Note: the PDK is modified. The flow below ran on ASAP7 with modified .lib files, in which the cells' delays, pin capacitances and power were randomly rescaled. The results are therefore not those of the original ASAP7. The other PDK files (.lef, .gds, wire RC) are unchanged.

## src/rtl/cpu_pkg.sv

```systemverilog
// Shared CPU definitions: IR field positions, link register and the opcodes
// decoded by the control unit in fetch2.
package cpu_pkg;

  localparam int OPC_HI = 31;
  localparam int OPC_LO = 27;
  localparam int RA_HI  = 26;
  localparam int RA_LO  = 23;
  localparam int RB_HI  = 22;
  localparam int RB_LO  = 19;
  localparam int RC_HI  = 18;
  localparam int RC_LO  = 15;
  localparam int C_HI   = 18;
  localparam int C_LO   = 0;

  localparam logic [3:0] LINK_REG = 4'd15;

  localparam logic [4:0] OPC_NOP  = 5'd0;
  localparam logic [4:0] OPC_LD   = 5'd1;
  localparam logic [4:0] OPC_LDR  = 5'd2;
  localparam logic [4:0] OPC_ST   = 5'd3;
  localparam logic [4:0] OPC_STR  = 5'd4;
  localparam logic [4:0] OPC_LA   = 5'd5;
  localparam logic [4:0] OPC_LAR  = 5'd6;
  localparam logic [4:0] OPC_BR   = 5'd8;
  localparam logic [4:0] OPC_BRL  = 5'd9;
  localparam logic [4:0] OPC_ADD  = 5'd12;
  localparam logic [4:0] OPC_SUB  = 5'd14;
  localparam logic [4:0] OPC_HALT = 5'd31;

endpackage

```

## src/rtl/register32.sv

```systemverilog
// Plain load-enabled register with synchronous active-high clear.
module register32 #(
  parameter int W = 32
) (
  input  logic         clk,
  input  logic         reset,
  input  logic         load,
  input  logic [W-1:0] d,
  output logic [W-1:0] q
);

  always_ff @(posedge clk) begin
    if (reset)
      q <= '0;
    else if (load)
      q <= d;
  end

endmodule

```

## src/rtl/gp_register_bank.sv

```systemverilog
// Instruction register plus 16-entry general-purpose register file with
// gra/grb/grc select-and-encode, base-address R0 gating and C sign extension.
module gp_register_bank
  import cpu_pkg::*;
#(
  parameter int DATA_W   = 32,
  parameter int NUM_REGS = 16,
  parameter int C_W      = 19
) (
  input  logic              clk,
  input  logic              reset,
  input  logic [DATA_W-1:0] bus_in,
  input  logic              ir_in,
  input  logic              gra,
  input  logic              grb,
  input  logic              grc,
  input  logic              r_in,
  input  logic              r_out,
  input  logic              ba_out,
  output logic [DATA_W-1:0] ir_data,
  output logic [DATA_W-1:0] reg_data,
  output logic              reg_drive,
  output logic [DATA_W-1:0] c_sign_ext,
  output logic [4:0]        opcode
);

  logic [DATA_W-1:0] ir;
  logic [DATA_W-1:0] regs [NUM_REGS];
  logic [3:0]        field_sel;
  logic              any_sel;
  logic [3:0]        rd_sel;
  logic [3:0]        wr_sel;

  register32 #(.W(DATA_W)) u_ir (
    .clk   (clk),
    .reset (reset),
    .load  (ir_in),
    .d     (bus_in),
    .q     (ir)
  );

  // Fixed priority gra > grb > grc; with no select, reads hit R0 and writes
  // go to the link register (jal).
  always_comb begin
    field_sel = '0;
    any_sel   = 1'b1;
    if (gra)
      field_sel = ir[RA_HI:RA_LO];
    else if (grb)
      field_sel = ir[RB_HI:RB_LO];
    else if (grc)
      field_sel = ir[RC_HI:RC_LO];
    else
      any_sel = 1'b0;
  end

  assign rd_sel = any_sel ? field_sel : 4'd0;
  assign wr_sel = any_sel ? field_sel : LINK_REG;

  for (genvar i = 0; i < NUM_REGS; i++) begin : g_regs
    register32 #(.W(DATA_W)) u_reg (
      .clk   (clk),
      .reset (reset),
      .load  (r_in && (wr_sel == 4'(i))),
      .d     (bus_in),
      .q     (regs[i])
    );
  end

  always_comb begin
    reg_drive = r_out | ba_out;
    reg_data  = '0;
    if (reg_drive && !(ba_out && rd_sel == 4'd0))
      reg_data = regs[rd_sel];
  end

  assign ir_data    = ir;
  assign opcode     = ir[OPC_HI:OPC_LO];
  assign c_sign_ext = {{(DATA_W-C_W){ir[C_HI]}}, ir[C_HI:C_LO]};

endmodule

```

## config.mk

```make
export PLATFORM = asap7
export DESIGN_NAME = gp_register_bank
export DESIGN_NICKNAME = d
export VERILOG_FILES = /design/src/rtl/cpu_pkg.sv /design/src/rtl/register32.sv /design/src/rtl/gp_register_bank.sv
export SDC_FILE = /design/constraint.sdc
export NUM_CORES = 1
export LEC_CHECK = 0
export BUFFER_PORTS_ARGS = -buffer_cell BUFx2_ASAP7_75t_R
export CAP_MARGIN = 10
export CORE_ASPECT_RATIO = 1.75
export CORE_MARGIN = 1
export CORE_UTILIZATION = 62
export CORNER = TC
export DETAILED_ROUTE_END_ITERATION = 8
export PLACE_DENSITY = 0.82
export SETUP_SLACK_MARGIN = 40.0
export SYNTH_ARGS = -nofsm -noshare
export SYNTH_HDL_FRONTEND = slang
export SYNTH_SLANG_ARGS = --single-unit
export TC_NLDM_LIB_FILES = /design/modified/asap7sc7p5t_AO_RVT_TT_nldm_211120.lib /design/modified/asap7sc7p5t_INVBUF_RVT_TT_nldm_220122.lib /design/modified/asap7sc7p5t_OA_RVT_TT_nldm_211120.lib /design/modified/asap7sc7p5t_SIMPLE_RVT_TT_nldm_211120.lib /design/modified/asap7sc7p5t_SEQ_RVT_TT_nldm_220123.lib
```

## constraint.sdc

```tcl
# times in ps, capacitances in fF
create_clock -name clk -period 660 [get_ports clk]
set_clock_uncertainty 10 [all_clocks]
set_input_delay 99 -clock clk [delete_from_list [all_inputs] [get_ports clk]]
set_output_delay 99 -clock clk [all_outputs]
set_load 5 [all_outputs]
```

## asap7_excerpts/config.mk

```make
# From asap7/config.mk (excerpt)
# A value set with ?= is a default, which the design's own settings replace.
export DONT_USE_CELLS          = *x1p*_ASAP7* *xp*_ASAP7*
export DONT_USE_CELLS          += SDF* ICG*
export PLACE_DENSITY ?= 0.60
export MIN_ROUTING_LAYER       ?= M2
export MIN_CLK_ROUTING_LAYER   ?= M4
export MAX_ROUTING_LAYER       ?= M7
```

## asap7_excerpts/tech.lef

```lef
# From asap7/lef/asap7_tech_1x_201209.lef (excerpt)
LAYER M1
  TYPE ROUTING ;
  DIRECTION VERTICAL ;
  PITCH 0.036 ;
  WIDTH 0.018 ;
END M1
LAYER M2
  TYPE ROUTING ;
  DIRECTION HORIZONTAL ;
  WIDTH 0.018 ;
  PITCH 0.045 0.036 ;
END M2
LAYER M3
  TYPE ROUTING ;
  DIRECTION VERTICAL ;
  PITCH 0.036 ;
  WIDTH 0.018 ;
END M3
LAYER M4
  TYPE ROUTING ;
  DIRECTION HORIZONTAL ;
  PITCH 0.048 ;
  WIDTH 0.024 ;
END M4
LAYER M5
  TYPE ROUTING ;
  DIRECTION VERTICAL ;
  PITCH 0.048 ;
  WIDTH 0.024 ;
END M5
LAYER M6
  TYPE ROUTING ;
  DIRECTION HORIZONTAL ;
  PITCH 0.064 ;
  WIDTH 0.032 ;
END M6
LAYER M7
  TYPE ROUTING ;
  DIRECTION VERTICAL ;
  PITCH 0.064 ;
  WIDTH 0.032 ;
  TYPE ROUTING ;
  DIRECTION VERTICAL ;
END M7
# From asap7/lef/asap7sc7p5t_28_R_1x_220121a.lef (excerpt)
SITE asap7sc7p5t
  CLASS CORE ;
  SIZE 0.054 BY 0.270 ;
END asap7sc7p5t
```

## asap7_excerpts/setRC.tcl

```tcl
# From asap7/setRC.tcl (excerpt)
# kohm/um and fF/um, for estimates until the routed wires are extracted.
set_layer_rc -layer M2 -resistance 4.62311E-02 -capacitance 1.84542E-01
set_layer_rc -layer M3 -resistance 3.63251E-02 -capacitance 1.53955E-01
set_layer_rc -layer M4 -resistance 2.03083E-02 -capacitance 1.89434E-01
set_layer_rc -layer M5 -resistance 1.93005E-02 -capacitance 1.71593E-01
set_layer_rc -layer M6 -resistance 1.18619E-02 -capacitance 1.76146E-01
set_layer_rc -layer M7 -resistance 1.25311E-02 -capacitance 1.47030E-01
set_wire_rc -signal -resistance 3.23151E-02 -capacitance 1.73323E-01
set_wire_rc -clock -resistance 5.13971E-02 -capacitance 1.44549E-01
```

## asap7_excerpts/modified/cells.lib

```liberty
/* modified .lib: these are not the original PDK's values */
/* Excerpt of the modified library that the flow read. Cells: for some kinds of gate, the type with
   the most instances after synthesis of run 1. Some cells of the worst setup path after synthesis
   of run 1 are included. Delay tables are given for some arcs of that path, cut to the rows and
   columns near its slews and loads. Of an arc's conditions, only those that set its delay on the
   path are kept. The other tables are samples, cut to their first index points. Units and nominal
   conditions, the same in each file, are given once. Other cells, attributes and tables are
   omitted. */
/* /design/modified/asap7sc7p5t_AO_RVT_TT_nldm_211120.lib (modified) */
library (asap7sc7p5t_AO_RVT_TT_nldm_211120) {
  delay_model : table_lookup;
  capacitive_load_unit (1,ff);
  leakage_power_unit : "1pW";
  time_unit : "1ps";
  voltage_unit : "1V";
  nom_voltage : 0.7;
  lu_table_template (delay_template_7x7_x1) {
    variable_1 : input_net_transition;
    variable_2 : total_output_net_capacitance;
  }
  cell (AO32x1_ASAP7_75t_R) {
    area : 0.11664;
    pin (Y) {
      direction : output;
      function : "(A1 * A2 * A3) + (B1 * B2)";
      timing () {
        related_pin : "B1";
        timing_sense : positive_unate;
        timing_type : combinational;
        when : "(A1 * A2 * !A3 * B2)";
        cell_rise (delay_template_7x7_x1) {
          index_1 ("10, 20, 40");
          index_2 ("0.72, 1.44, 2.88");
          values ( \
            "33.9125, 39.4132, 48.682", \
            "38.215, 43.6682, 52.9608", \
            "45.9769, 51.5386, 60.8795" \
          );
        }
      }
    }
    pin (A1) {
      direction : input;
      capacitance : 0.562687;
    }
    pin (A2) {
      direction : input;
      capacitance : 0.466897;
    }
    pin (A3) {
      direction : input;
      capacitance : 0.521166;
    }
    pin (B1) {
      direction : input;
      capacitance : 0.496217;
    }
    pin (B2) {
      direction : input;
      capacitance : 0.449269;
    }
  }
  cell (AOI211x1_ASAP7_75t_R) {
    area : 0.17496;
    leakage_power () {
      value : 103.349;
    }
    pin (Y) {
      direction : output;
      function : "(!A1 * !B * !C) + (!A2 * !B * !C)";
    }
    pin (A1) {
      direction : input;
      capacitance : 0.919914;
    }
    pin (A2) {
      direction : input;
      capacitance : 1.01366;
    }
    pin (B) {
      direction : input;
      capacitance : 0.986353;
    }
    pin (C) {
      direction : input;
      capacitance : 1.07989;
    }
  }
}
/* /design/modified/asap7sc7p5t_INVBUF_RVT_TT_nldm_220122.lib (modified) */
library (asap7sc7p5t_INVBUF_RVT_TT_nldm_211120) {
  lu_table_template (delay_template_7x7_x1) {
    variable_1 : input_net_transition;
    variable_2 : total_output_net_capacitance;
  }
  power_lut_template (power_template_7x7_x1) {
    variable_1 : input_transition_time;
    variable_2 : total_output_net_capacitance;
  }
  cell (BUFx2_ASAP7_75t_R) {
    area : 0.0729;
    leakage_power () {
      value : 152.797;
    }
    pin (Y) {
      direction : output;
      function : "A";
      timing () {
        related_pin : "A";
        timing_sense : positive_unate;
        timing_type : combinational;
        cell_rise (delay_template_7x7_x1) {
          index_1 ("5, 10");
          index_2 ("5.76, 11.52");
          values ( \
            "41.9356, 60.2263", \
            "44.8418, 63.0237" \
          );
        }
      }
      internal_power () {
        related_pin : "A";
        rise_power (power_template_7x7_x1) {
          index_1 ("5, 10");
          index_2 ("1.44, 2.88, 5.76");
          values ( \
            "0.236358, 0.247661, 0.257868", \
            "0.231401, 0.241766, 0.253324" \
          );
        }
      }
    }
    pin (A) {
      direction : input;
      capacitance : 0.587707;
    }
  }
  cell (BUFx3_ASAP7_75t_R) {
    area : 0.08748;
    pin (Y) {
      direction : output;
      function : "A";
      timing () {
        related_pin : "A";
        timing_sense : positive_unate;
        timing_type : combinational;
        cell_fall (delay_template_7x7_x1) {
          index_1 ("80, 160");
          index_2 ("2.88, 5.76, 11.52");
          values ( \
            "62.106, 68.5611, 79.505", \
            "81.1709, 88.1613, 99.5278" \
          );
        }
      }
    }
    pin (A) {
      direction : input;
      capacitance : 0.692549;
    }
  }
  cell (INVx1_ASAP7_75t_R) {
    area : 0.04374;
    leakage_power () {
      value : 50.6472;
    }
    pin (Y) {
      direction : output;
      function : "!A";
      timing () {
        related_pin : "A";
        timing_sense : negative_unate;
        timing_type : combinational;
        cell_rise (delay_template_7x7_x1) {
          index_1 ("5, 10");
          index_2 ("0.72, 1.44");
          values ( \
            "11.1205, 15.8444", \
            "14.006, 18.7016" \
          );
        }
      }
    }
    pin (A) {
      direction : input;
      capacitance : 0.607529;
    }
  }
}
/* /design/modified/asap7sc7p5t_OA_RVT_TT_nldm_211120.lib (modified) */
library (asap7sc7p5t_OA_RVT_TT_nldm_211120) {
  lu_table_template (delay_template_7x7_x1) {
    variable_1 : input_net_transition;
    variable_2 : total_output_net_capacitance;
  }
  power_lut_template (power_template_7x7_x1) {
    variable_1 : input_transition_time;
    variable_2 : total_output_net_capacitance;
  }
  cell (OA211x2_ASAP7_75t_R) {
    area : 0.11664;
    leakage_power () {
      value : 141.017;
    }
    pin (Y) {
      direction : output;
      function : "(A1 * B * C) + (A2 * B * C)";
      internal_power () {
        related_pin : "C";
        when : "(!A1 * A2 * B)";
        rise_power (power_template_7x7_x1) {
          index_1 ("5, 10, 20");
          index_2 ("1.44, 2.88");
          values ( \
            "0.20617, 0.212942", \
            "0.20401, 0.210935", \
            "0.202472, 0.208866" \
          );
        }
      }
    }
    pin (A1) {
      direction : input;
      capacitance : 0.449045;
    }
    pin (A2) {
      direction : input;
      capacitance : 0.475555;
    }
    pin (B) {
      direction : input;
      capacitance : 0.362307;
    }
    pin (C) {
      direction : input;
      capacitance : 0.372098;
    }
  }
  cell (OA31x2_ASAP7_75t_R) {
    area : 0.2187;
    pin (Y) {
      direction : output;
      function : "(A1 * B1) + (A2 * B1) + (A3 * B1)";
      timing () {
        related_pin : "A1";
        timing_sense : positive_unate;
        timing_type : combinational;
        cell_rise (delay_template_7x7_x1) {
          index_1 ("10, 20, 40");
          index_2 ("2.88, 5.76, 11.52");
          values ( \
            "41.769, 50.2841, 65.5538", \
            "45.6403, 54.154, 69.4079", \
            "53.8504, 62.2839, 77.4771" \
          );
        }
      }
    }
    pin (A1) {
      direction : input;
      capacitance : 0.811216;
    }
    pin (A2) {
      direction : input;
      capacitance : 0.815412;
    }
    pin (A3) {
      direction : input;
      capacitance : 0.978549;
    }
    pin (B1) {
      direction : input;
      capacitance : 0.461656;
    }
  }
  cell (OAI21x1_ASAP7_75t_R) {
    area : 0.11664;
    pin (Y) {
      direction : output;
      function : "(!A1 * !A2) + (!B)";
      timing () {
        related_pin : "A1";
        timing_sense : negative_unate;
        timing_type : combinational;
        cell_rise (delay_template_7x7_x1) {
          index_1 ("40, 80, 160");
          index_2 ("0.72, 1.44");
          values ( \
            "24.5613, 29.5968", \
            "32.3082, 38.9286", \
            "42.8566, 51.6964" \
          );
        }
      }
    }
    pin (A1) {
      direction : input;
      capacitance : 1.02341;
    }
    pin (A2) {
      direction : input;
      capacitance : 0.876297;
    }
    pin (B) {
      direction : input;
      capacitance : 1.15063;
    }
  }
}
/* /design/modified/asap7sc7p5t_SIMPLE_RVT_TT_nldm_211120.lib (modified) */
library (asap7sc7p5t_SIMPLE_RVT_TT_nldm_211120) {
  lu_table_template (delay_template_7x7_x1) {
    variable_1 : input_net_transition;
    variable_2 : total_output_net_capacitance;
  }
  cell (AND2x2_ASAP7_75t_R) {
    area : 0.08748;
    leakage_power () {
      value : 121.327;
    }
    pin (Y) {
      direction : output;
      function : "(A * B)";
      timing () {
        related_pin : "A";
        timing_sense : positive_unate;
        timing_type : combinational;
        cell_rise (delay_template_7x7_x1) {
          index_1 ("5, 10, 20");
          index_2 ("1.44, 2.88, 5.76");
          values ( \
            "19.4254, 23.0074, 29.2308", \
            "20.6363, 24.2075, 30.4549", \
            "22.944, 26.5091, 32.7406" \
          );
        }
      }
    }
    pin (A) {
      direction : input;
      capacitance : 0.463993;
    }
    pin (B) {
      direction : input;
      capacitance : 0.505269;
    }
  }
  cell (NAND2x1_ASAP7_75t_R) {
    area : 0.08748;
    leakage_power () {
      value : 74.8131;
    }
    pin (Y) {
      direction : output;
      function : "(!A) + (!B)";
      timing () {
        related_pin : "A";
        timing_sense : negative_unate;
        timing_type : combinational;
        cell_rise (delay_template_7x7_x1) {
          index_1 ("5, 10, 20");
          index_2 ("0.72, 1.44");
          values ( \
            "15.7732, 20.2788", \
            "18.3806, 23.0341", \
            "23.9411, 28.5068" \
          );
        }
      }
    }
    pin (A) {
      direction : input;
      capacitance : 0.891165;
    }
    pin (B) {
      direction : input;
      capacitance : 0.891298;
    }
  }
  cell (NOR2x1_ASAP7_75t_R) {
    area : 0.08748;
    leakage_power () {
      value : 68.9328;
    }
    pin (Y) {
      direction : output;
      function : "(!A * !B)";
      timing () {
        related_pin : "A";
        timing_sense : negative_unate;
        timing_type : combinational;
        cell_rise (delay_template_7x7_x1) {
          index_1 ("5, 10, 20");
          index_2 ("0.72, 1.44");
          values ( \
            "14.0542, 18.3027", \
            "16.3311, 20.6131", \
            "19.9461, 24.711" \
          );
        }
      }
    }
    pin (A) {
      direction : input;
      capacitance : 0.931265;
    }
    pin (B) {
      direction : input;
      capacitance : 0.945977;
    }
  }
  cell (OR3x1_ASAP7_75t_R) {
    area : 0.08748;
    leakage_power () {
      value : 145.216;
    }
    pin (Y) {
      direction : output;
      function : "(A) + (B) + (C)";
      timing () {
        related_pin : "A";
        timing_sense : positive_unate;
        timing_type : combinational;
        cell_rise (delay_template_7x7_x1) {
          index_1 ("5, 10");
          index_2 ("0.72, 1.44, 2.88");
          values ( \
            "12.3734, 15.2195, 20.6281", \
            "13.9318, 16.7725, 22.1896" \
          );
        }
      }
    }
    pin (A) {
      direction : input;
      capacitance : 0.556018;
    }
    pin (B) {
      direction : input;
      capacitance : 0.519878;
    }
    pin (C) {
      direction : input;
      capacitance : 0.520147;
    }
  }
}
/* /design/modified/asap7sc7p5t_SEQ_RVT_TT_nldm_220123.lib (modified) */
library (asap7sc7p5t_SEQ_RVT_TT_nldm_220123) {
  lu_table_template (delay_template_7x7) {
    variable_1 : input_net_transition;
    variable_2 : total_output_net_capacitance;
  }
  power_lut_template (passive_power_template_7x1) {
    variable_1 : input_transition_time;
  }
  cell (DFFHQNx1_ASAP7_75t_R) {
    area : 0.2916;
    leakage_power () {
      value : 156.221;
    }
    pin (QN) {
      direction : output;
      function : "IQN";
      timing () {
        related_pin : "CLK";
        timing_sense : non_unate;
        timing_type : rising_edge;
        cell_rise (delay_template_7x7) {
          index_1 ("5, 10");
          index_2 ("0.72, 1.44, 2.88");
          values ( \
            "76.8924, 84.8839, 97.8996", \
            "79.7225, 87.7231, 100.742" \
          );
        }
      }
    }
    pin (CLK) {
      direction : input;
      capacitance : 0.512715;
      internal_power () {
        when : "(!D * !QN)";
        fall_power (passive_power_template_7x1) {
          index_1 ("5, 10");
          values ( \
            "0.619744, 0.616037" \
          );
        }
      }
    }
    pin (D) {
      direction : input;
      capacitance : 0.603528;
    }
    ff (IQN,IQNN) {
      clocked_on : "CLK";
      next_state : "!D";
    }
  }
}
```

The following results are with the modified .lib, not the original.
## Cells and area after synthesis of run 1, for the excerpt's cell types

Cells by type:

| cell | count | area (um^2) |
|---|---|---|
| BUFx2 | 866 | 63.131 |
| OA211x2 | 569 | 66.368 |
| DFFHQNx1 | 544 | 158.630 |
| NAND2x1 | 518 | 45.315 |
| INVx1 | 156 | 6.823 |
| OAI21x1 | 153 | 17.846 |
| AOI211x1 | 95 | 16.621 |
| AND2x2 | 79 | 6.911 |
| OR3x1 | 74 | 6.474 |
| AO32x1 | 68 | 7.932 |
| BUFx3 | 53 | 4.636 |
| OA31x2 | 32 | 6.998 |
| NOR2x1 | 6 | 0.525 |
| other types (16) | 353 | 40.809 |
| total | 3,566 | 449.020 |

## Cell delays on the worst setup path before layout of run 1

No wires, ideal clock.

| start of the path | value |
|---|---|
| path type | in2out |
| arrival at the input port | 99.0 ps |

Arc by arc:

| cell | timing arc | edge in and out | input transition (ps) | output load (fF) | cell delay (ps) | arrival at the output (ps) |
|---|---|---|---|---|---|---|
| BUFx2 | A -> Y | rise -> rise | 0.0 | 6.72 | 42.1 | 141.1 |
| AOI221x1 | B1 -> Y | rise -> fall | 52.2 | 5.36 | 77.0 | 218.1 |
| BUFx3 | A -> Y | fall -> fall | 117.6 | 5.88 | 78.0 | 296.1 |
| BUFx2 | A -> Y | fall -> fall | 33.8 | 10.09 | 69.4 | 365.5 |
| OAI21x1 | A1 -> Y | fall -> rise | 60.2 | 0.50 | 26.7 | 392.2 |
| AO32x1 | B1 -> Y | rise -> rise | 29.8 | 0.45 | 40.0 | 432.2 |
| AO22x1 | A2 -> Y | rise -> rise | 17.1 | 0.80 | 35.7 | 467.8 |
| OA31x2 | A1 -> Y | rise -> rise | 19.3 | 5.00 | 51.7 | 519.5 |

| at the end point | value |
|---|---|
| arrival time | 519.5 ps |
| required time | 551.0 ps |
| slack | 31.5 ps |

The following results are with the modified .lib, not the original.
==> metrics.txt, run 1 <==
CP Max Fanout 39; # setup viols final 32; most frequent cells in the layout 569 x OA211x2, 544 x DFFHQNx1, 518 x NAND2x1; CP max stage delay 102 ps; cells after synthesis 3566; htree depth 1; Clock Tree Buf Depth 3; sequential-to-total area share from yosys stat 35.3%; Crit path required time 551 ps; end point of the critical path reg_data[9]; switching power 664 uW; chip height 37.6 um; Clk Latency, worst-skew pair 171 ps; CTS root buf BUFx8; crit start category flip-flop; MaxCap Viol Count 0; Reg power frac 45.3%; r2r endpoint g_regs[11].u_reg.q[6]; Cell Pwr Density 5630 nW/um^2; part of the cycle the worst path needs 122%; Clock Pin Slew Worst Setup and Hold Paths 42 ps; R2R Setup Slk 5 ps; outcome finished with violations; HPWL Detailed 5.91 mm; switching part of the total 26.7%; drt first pass iters 6; Clk pwr share 31.7%; Slew HR 21.6%; core area 718 sq um; DR WL/cell 3.15 um; GRT Residual Overflow 0; Synthesis Warnings 1; critical path depth 8; cells along the critical path NOR2x1 > AO221x2 > BUFx24 > AO32x1 > AO21x1 > AOI21x1 > OA31x2 > BUFx6f; Layout area overhead -1.80%; Final Net Count 3037; Initial Utilization 62.5%; number of port buffers 142; Sink Count 544; final WL 10.3 mm; fin crit period 808 ps; Final Max Tran Viols 0; Syn Area/Cell 0.126 sq um; Antenna diodes 0; FP Rows 131; Max rail drop VDD 3070 uV; Fin. Hold Viols 0; CTS tree built; Post-DRT Antenna Nets 0; critical path launch point u_ir.q[15]; DR vias/cell 9.34; Int Power 1.82 mW; die area 840 sq um; number of remaining DRC errors 0; final hold slack 6.63 ps; Slowest-stage cell, CP DFFHQNx1; placer congestion estimate 0.573; worst setup margin -148 ps; Boundary Pins 143; Top delay family on crit path compound AO/OA/AOI/OAI gates; Worst Setup Path Type reg -> out; largest net degree at the start of global routing 289; Final TNS setup -4534 ps; GRT Util Overall 13.8%; Mapped Nets 3607; Starting DRT DRC Count 932; Leakage 374 nW; Unique masters post-synth 29; vias in the first global route 27100; commonest non-fill, non-tap cell in the layout OA211x2; first-pass GRT wire length 15.0 mm; worst r2r src u_ir.q[19]; failing checks negative setup slack; unrepaired setup endpoints after global routing yes; die extent in x 22.3 um; Buf+Inv Stages, Crit Path 2; Layout fillers 3265; Comb pwr share 23.0%; #FFs+latches synth 544; share of cells above drive strength 1 40.6%; crit path capture type primary output; vias 30600; FF-to-FF path depth 11; CP arrival 699 ps; total CTS buffers 25; Slew @ Worst Pin 251 ps; Max Clock Freq 1240 MHz; min-delay worst type in -> reg; synthesized cell area 449 sq um
-- per-stage QoR --
| step | power, mW | setup WS (ps) | area, sq um | instances | util, % |
|---|---|---|---|---|---|
| floorplan | 1.63 | 39.6 | 449 | 3566 | - |
| global placement | 1.68 | -14.5 | 415 | 3154 | 57.8 |
| detailed placement | 1.68 | -22.7 | 415 | 3154 | 57.8 |
| CTS | 2.46 | -150 | 436 | 3252 | 60.7 |
| global route | 2.52 | -168 | 441 | 3276 | 61.4 |
| finish | 2.48 | -148 | 441 | 3276 | 61.4 |
-- power groups by stage --
stage	clock (mW)	combinational, mW	sequential (mW)
3_5_place_dp	0	0.508	1.17
5_1_grt	0.809	0.586	1.13
6_report	0.787	0.572	1.13
3_3_place_gp	0	0.503	1.17
2_1_floorplan	0	0.464	1.17
4_1_cts	0.785	0.553	1.13
-- timing repair --
| item | 4_1_cts | 5_1_grt |
|---|---|---|
| setup buffers | 2 | 8 |
| gates resized for setup | 149 | 62 |
| cloned | 18 | 15 |
| endpoints found under the hold margin | 476 | 0 |
| hold buffers | 33 | 0 |
| endpoints found under the setup margin | 34 | 179 |
| pin swaps | 4 | 6 |
-- logic make-up after synthesis --
| group | Yosys count | share of synthesized area, % |
|---|---|---|
| DFF | 544 | 35.3 |
| and+or+nand+nor | 724 | 14.2 |
| AOI/OAI and AO/OA | 1194 | 33.1 |
| buffers and inverters | 1104 | 17.4 |
-- layer usage --
layer / global-route usage [%] / wire length, um / up-vias
M7: 0 / 0 / -
M6: 0 / 0 / 0
M4: 2.77 / 1400 / 204
M5: 2.27 / 243 / 0
M2: 30.8 / 3240 / 16900
M3: 30.4 / 5440 / 2735
M1: - / - / 10700
-- cell type report --
type	count	area [sq um]	share of cell area, %
timing repair buffer	348	44.4	10.1
tap	262	7.64	1.73
clock inverter	10	1.15	0.261
sequential	544	159	36.0
clock buffer	35	9.52	2.16
inverter	158	6.98	1.58
multi-input combinational	1919	213	48.2
-- synth_stat cells, drive strengths merged --
cell type  number  area share [%]
OAI21         153             4.0
AO21           37            0.72
AOI221          4            0.18
NAND2         522              10
BUF           946              16
AO32           68             1.8
AO22           33            0.97
NOR2            6            0.12
AO211           2            0.10
OA21          120             2.7
OA31           32             1.6
OR3            74             1.4
AND3           35            0.68
OR4             3           0.068
OR2             5           0.097
OA211         569              15
AND2           79             1.5
INV           158             1.5
AO221          12            0.39
AOI211         95             3.7
AOI22          64             2.1
DFFHQN        544              35
AOI21           5            0.13
-- worst min-delay path by stage --
stage | startpoint | endpoint | slack, ps | depth (start not counted)
final | bus_in[22] | g_regs[2].u_reg.q[22] | 7 | 2
after global placement | u_ir.q[14] | u_ir.q[14] | 115 | 2
after detailed placement | g_regs[3].u_reg.q[17] | g_regs[3].u_reg.q[17] | 115 | 2
after floorplan | bus_in[0] | g_regs[13].u_reg.q[0] | 141 | 2
after global routing | bus_in[22] | g_regs[8].u_reg.q[22] | 3 | 2
after CTS | bus_in[22] | g_regs[1].u_reg.q[22] | 2 | 2
-- worst reg2reg max path: cells and delay by family (launching register included) --
kind / cells / stage delay (ps)
simple gates: 2 / 89
buf+inv: 6 / 284
flops: 1 / 95
compound gates: 3 / 147
-- flip-flops by register name, summed over array words and instances, names as in the netlist --
name and flops:
u_ir.q 32, g_regs.u_reg.q 512
(Power assumes the default switching activity.)
==> inputs of run 2 (changes only) <==
--- a/config.mk
+++ b/config.mk
@@ -12,7 +12,7 @@
 export CORE_UTILIZATION = 62
 export CORNER = TC
 export DETAILED_ROUTE_END_ITERATION = 8
-export PLACE_DENSITY = 0.82
+export PLACE_DENSITY = 0.92
 export SETUP_SLACK_MARGIN = 40.0
 export SYNTH_ARGS = -nofsm -noshare
 export SYNTH_HDL_FRONTEND = slang
==> constraint.sdc (replaced) <==
# times in ps, capacitances in fF
create_clock -name clk -period 660 [get_ports clk]
set_clock_uncertainty 10 [all_clocks]
set_input_delay 33 -clock clk [delete_from_list [all_inputs] [get_ports clk]]
set_output_delay 33 -clock clk [all_outputs]
set_load 5 [all_outputs]
The following results are with the modified .lib, not the original.
==> run 2 against run 1 <==
  * The flow still finishes with violations (negative setup slack)
  * Worst setup slack better by 36 ps
  * Power up 0.32%
  * Global-route usage rose by 0.69 points
  * Core utilization up 0.36 points
  * Design area grew 0.58%
  * Fmax grew 4.7%
  * Die area is the same
  * Register-to-register slack better by 39 ps
  * Via count increased by 1.7%
  * Routed wire length rose by 2.9%
  * Critical endpoint is now reg_data[20]
  * Highest routed layer is now M7
==> metrics.txt, run 2 (same netlist as run 1, synthesis figures left out) <==
Power, Total 2.49 mW (+0.32%); share of cells above drive strength 1 41.8% (+1.2 points); Starting DRT DRC Count 951 (+2.0%); most flop-heavy register g_regs.u_reg.q; pre-CTS WS 55.1 ps (+77.8 ps); HPWL Detailed 5.61 mm (-5.1%); part of the cycle the worst path needs 117% (-5.4 points); Clk Latency, worst-skew pair 172 ps (+2 ps); crit start category flip-flop; dpl cells 3112 (-1.3%); Final Net Count 3098 (+2.0%); htree depth 1 (unchanged); die area 840 sq um (unchanged); Finished Cell Area 444 sq um (+0.58%); Antenna diodes 0 (unchanged); Layout fillers 2881 (-12%); DR vias/cell 9.32 (-0.18%); CP Max Fanout 12 (-69%); Leakage 371 nW (-0.70%); CTS tree built; Fin. Hold Viols 0 (unchanged); CP arrival 729 ps (+30 ps); Post-DRT Antenna Nets 0 (unchanged); die extent in x 22.3 um (unchanged); Slew @ Worst Pin 246 ps (-4.62 ps); Cell Pwr Density 5620 nW/um^2 (-0.26%); most frequent cells in the layout 569 x OA211x2, 544 x DFFHQNx1, 517 x NAND2x1; number of port buffers 142 (unchanged); total CTS buffers 24 (-4.0%); first-pass GRT wire length 15.6 mm (+4.0%); Finished Layout Cells 3337 (+1.9%); Top Layer Used M7; placed instance area 408 sq um (-1.7%); MaxCap Viol Count 0 (unchanged); GRT Residual Overflow 0 (unchanged); FP Rows 131 (unchanged); vias in the first global route 27800 (+2.6%); # setup viols final 32 (unchanged); Sink Count 544 (unchanged); Slew HR 23.1% (+1.4 points); outcome finished with violations; unrepaired setup endpoints after global routing yes; failing checks negative setup slack; drt first pass iters 4 (-2); largest net degree at the start of global routing 133 (-54%); Final Max Tran Viols 0 (unchanged); number of remaining DRC errors 0 (unchanged); WL M4 1.72 mm (+23%); Boundary Pins 143 (unchanged); Clock Pin Slew Worst Setup and Hold Paths 34 ps (-8 ps); final WL 10.6 mm (+2.9%); GRT Util Overall 14.5% (+0.69 points); M2 wire length 2.94 mm (-9.1%); crit path capture type primary output; vias 31100 (+1.7%); Crit path required time 617 ps (+66 ps); max reg flops 512 (unchanged); Worst Setup Path Type reg -> out; placer congestion estimate 0.582 (+1.6%); Max Clock Freq 1300 MHz (+4.7%); biggest regs g_regs.u_reg.q (512), u_ir.q (32); commonest non-fill, non-tap cell in the layout OA211x2; min-delay worst type in -> reg; DR WL/cell 3.18 um (+1.1%); Initial Utilization 62.5% (unchanged); Layout area overhead -1.22%; routed wl M3 5.58 mm (+2.6%); worst setup margin -112 ps (+35.9 ps); CTS root buf BUFx8; fin crit period 772 ps (-35.9 ps); chip height 37.6 um (unchanged); core area 718 sq um (unchanged); Clock Tree Buf Depth 3 (unchanged); Final TNS setup -3277 ps (+1258 ps); Max rail drop VDD 2960 uV (-3.5%)
-- run 2: report_power, final --
| part | internal [mW] | switching, mW | total [mW] |
|---|---|---|---|
| clock | 0.421 | 0.372 | 0.793 |
| sequential | 1.10 | 0.0246 | 1.13 |
| combinational | 0.290 | 0.283 | 0.573 |
| total | 1.81 | 0.680 | 2.49 |
-- run 2: stage by stage --
stage	hold slack (ps)	util, %
finish	8.11	61.8
detailed placement	112	56.8
CTS	4.42	61.3
global route	6.16	61.8
global placement	111	56.8
floorplan	74.7	-
-- run 2: path summary, 6_finish.rpt --
| kind | start | endpoint | slack (ps) | depth (start not counted) |
|---|---|---|---|---|
| hold reg to reg | u_ir.q[28] | u_ir.q[28] | 116 | 2 |
| hold / removal | r_in | g_regs[11].u_reg.q[15] | 8 | 5 |
| setup reg to reg | u_ir.q[15] | g_regs[1].u_reg.q[17] | 44 | 10 |
| setup / recovery | u_ir.q[15] | reg_data[20] | -112 | 10 |
-- run 2: critical path, cell delays in order, from the launching register on --
cell      delay (ps)
DFFHQNx1         101
NOR2x1            39
AOI221x1          46
BUFx6f            67
BUFx6f            51
BUFx16f           49
OAI21x1           21
AO32x1            43
AO22x1            37
OA31x2            42
BUFx2             47
-- run 2: final cells by class --
type / count / area (sq um) / area share, %
Clock buffer: 32 / 9.17 / 2.07
Clock inverter: 12 / 2.41 / 0.542
Inverter: 158 / 6.98 / 1.57
Multi-Input combinational cell: 1919 / 213 / 47.9
Sequential cell: 544 / 159 / 35.8
Tap cell: 262 / 7.64 / 1.72
Timing Repair Buffer: 410 / 46.0 / 10.4
-- run 2: metal layers --
metal,vias up,GRT usage (%)
M3,3240,31.9
M1,10900,-
M7,-,0.0399
M5,11,3.75
M6,2,0
M4,371,3.40
M2,16600,30.8
-- run 2: timing repair --
action | CTS | global route
hold endpoints to repair | 544 | 0
setup buffers | 10 | 4
resized for setup | 149 | 45
pin swaps | 3 | 13
cloned | 25 | 9
hold buffers | 133 | 0
setup endpoints to repair | 32 | 87
==> inputs of run 3 (changes only) <==
--- a/config.mk
+++ b/config.mk
@@ -13,7 +13,7 @@
 export CORNER = TC
 export DETAILED_ROUTE_END_ITERATION = 8
 export PLACE_DENSITY = 0.92
-export SETUP_SLACK_MARGIN = 40.0
+export SETUP_SLACK_MARGIN = 30.0
 export SYNTH_ARGS = -nofsm -noshare
 export SYNTH_HDL_FRONTEND = slang
 export SYNTH_SLANG_ARGS = --single-unit
The following results are with the modified .lib, not the original.
==> run 3 against run 2 <==
  * The flow still finishes with violations (negative setup slack)
  * Via count is 0.67% lower
  * First-iteration DRC count is 0.21% higher
  * Design area is 0.37% lower
  * Core utilization is 0.23 points lower
  * Critical endpoint is now reg_data[14]
  * Largest cell class unchanged
==> metrics.txt, run 3 (same netlist as run 1, synthesis figures left out) <==
die extent in x 22.3 um (unchanged); Clk Latency, worst-skew pair 172 ps (about the same); failing checks negative setup slack; Boundary Pins 143 (unchanged); critical path launch point u_ir.q[15]; number of remaining DRC errors 0 (unchanged); core area 718 sq um (unchanged); htree depth 1 (unchanged); M2 usage 30.7% (-0.12 points); Antenna diodes 0 (unchanged); worst setup margin -113 ps (-0.838 ps); Max Clock Freq 1290 MHz (-0.11%); first-pass GRT wire length 15.6 mm (-0.11%); DR WL/cell 3.15 um (-0.99%); Worst Setup Path Type reg -> out; number of port buffers 142 (unchanged); Layout area overhead -1.58%; Clock Tree Buf Depth 3 (unchanged); Final Net Count 3088 (-0.32%); cells along the critical path NOR2x1 > AO221x2 > NAND2x2 > BUFx4 > AOI211x1 > OA21x2 > OA31x2 > BUFx6f; vias in the first global route 27900 (+0.075%); Final Max Tran Viols 0 (unchanged); CTS root buf BUFx8; end point of the critical path reg_data[14]; Layout fillers 2915 (+1.2%); part of the cycle the worst path needs 117% (+0.13 points); CP max stage delay 103 ps (about the same); share of cells above drive strength 1 41.6% (-0.19 points); CP Max Fanout 8 (-4); Buf+Inv Stages, Crit Path 2 (-2); most flop-heavy register g_regs.u_reg.q; CTS tree built; commonest non-fill, non-tap cell in the layout OA211x2; Cell Pwr Density 5630 nW/um^2 (+0.25%); Slew HR 23.7% (+0.61 points); Top delay family on crit path compound AO/OA/AOI/OAI gates; FF-to-FF path depth 9 (-1); crit path capture type primary output; largest net degree at the start of global routing 133 (unchanged); outcome finished with violations; vias 30900 (-0.67%); Starting DRT DRC Count 953 (+0.21%); max reg flops 512 (unchanged); die area 840 sq um (unchanged); FP Rows 131 (unchanged); Leakage 367 nW (-1.2%); Max rail drop VDD 2990 uV (+0.91%); chip height 37.6 um (unchanged); Top Usage Layer GRT M3; Post-DRT Antenna Nets 0 (unchanged); Slowest-stage cell, CP DFFHQNx1; Finished Cell Area 442 sq um (-0.37%); routing usage on M4 3.40% (+0.0046 points); GRT Util Overall 14.4% (-0.026 points); final WL 10.5 mm (-1.3%); Fin. Hold Viols 0 (unchanged); Sink Count 544 (unchanged); # setup viols final 32 (unchanged); R2R Setup Slk 19 ps (-25 ps); Crit path required time 617 ps (about the same); biggest regs g_regs.u_reg.q (512), u_ir.q (32); placer congestion estimate 0.582 (unchanged); Clock Pin Slew Worst Setup and Hold Paths 35 ps (about the same); HPWL Detailed 5.61 mm (unchanged); Slew @ Worst Pin 244 ps (-1.95 ps); r2r endpoint g_regs[11].u_reg.q[0]; MaxCap Viol Count 0 (unchanged); critical path depth 8 (-2); DR vias/cell 9.29 (-0.37%); CP arrival 730 ps (about the same); fin crit period 773 ps (+0.838 ps); most frequent cells in the layout 569 x OA211x2, 544 x DFFHQNx1, 517 x NAND2x1; unrepaired setup endpoints after global routing yes; final hold slack 9.61 ps (+1.50 ps); placed instance area 408 sq um (unchanged); M3 usage 31.9% (about the same); crit start category flip-flop; drt first pass iters 5 (+1); GRT Residual Overflow 0 (unchanged); Initial Utilization 62.5% (unchanged); min-delay worst type in -> reg; total CTS buffers 24 (unchanged); Power, Total 2.49 mW (-0.12%); worst r2r src u_ir.q[15]
==> run 3: cell count changes in the layout (fill, tap and decap cells not counted), sizes merged <==
cell,change
BUF,-10
==> run 3: repair_timing <==
action | CTS | global route
setup endpoints to repair | 32 | 82
resized for setup | 148 | 35
gates cloned | 25 | 4
pin swaps | 3 | 12
endpoints found under the hold margin | 544 | 0
hold buffers | 132 | 0
setup buffers | 10 | 1
==> run 3: per-layer routing <==
metal	wire length, um	up-vias	share of wire (%)
M1	-	10800	-
M2	2920	16500	28
M3	5500	3218	52
M4	1700	351	16
M5	363	2	3.5
M6	3	0	0.029
M7	0	-	0
==> run 3: area by class of cell <==
class / instances / area [sq um] / area share (%)
clock inverter: 12 / 2.41 / 0.544
timing repair buffer: 400 / 44.4 / 10.1
multi-input combinational: 1919 / 213 / 48.1
sequential: 544 / 159 / 35.9
inverter: 158 / 6.98 / 1.58
tap: 262 / 7.64 / 1.73
clock buffer: 32 / 9.17 / 2.08
==> run 3: worst min-delay path by stage <==
stage,start,to,cells after the start
floorplan,bus_in[0],g_regs[13].u_reg.q[0],2
global placement,bus_in[30],g_regs[8].u_reg.q[30],2
detailed placement,bus_in[3],g_regs[11].u_reg.q[3],2
CTS,bus_in[3],g_regs[7].u_reg.q[3],5
global route,bus_in[3],g_regs[7].u_reg.q[3],5
finish,bus_in[3],g_regs[4].u_reg.q[3],5
==> run 3: power by group <==
part           internal (mW)  switching [mW]  leakage, nW
logic                  0.288           0.282          267
clock network          0.421           0.373         17.9
registers               1.10          0.0246         81.6
total                   1.81           0.679          367
==> run 3: per-stage QoR <==
step | util, % | cells | setup slack (ps) | TNS (ps)
after detailed placement | 56.8 | 3112 | 55.1 | 0
after global routing | 61.5 | 3327 | -131 | -3877
final | 61.5 | 3327 | -113 | -3256
after floorplan | - | 3566 | 107 | 0
after CTS | 61.2 | 3323 | -104 | -3093
after global placement | 56.8 | 3112 | 61.0 | 0
==> run 3: worst min-delay path: cells and delay by family <==
| kind | cells | cell delay, ps |
|---|---|---|
| compound gates | 1 | 52 |
| buf+inv | 4 | 137 |
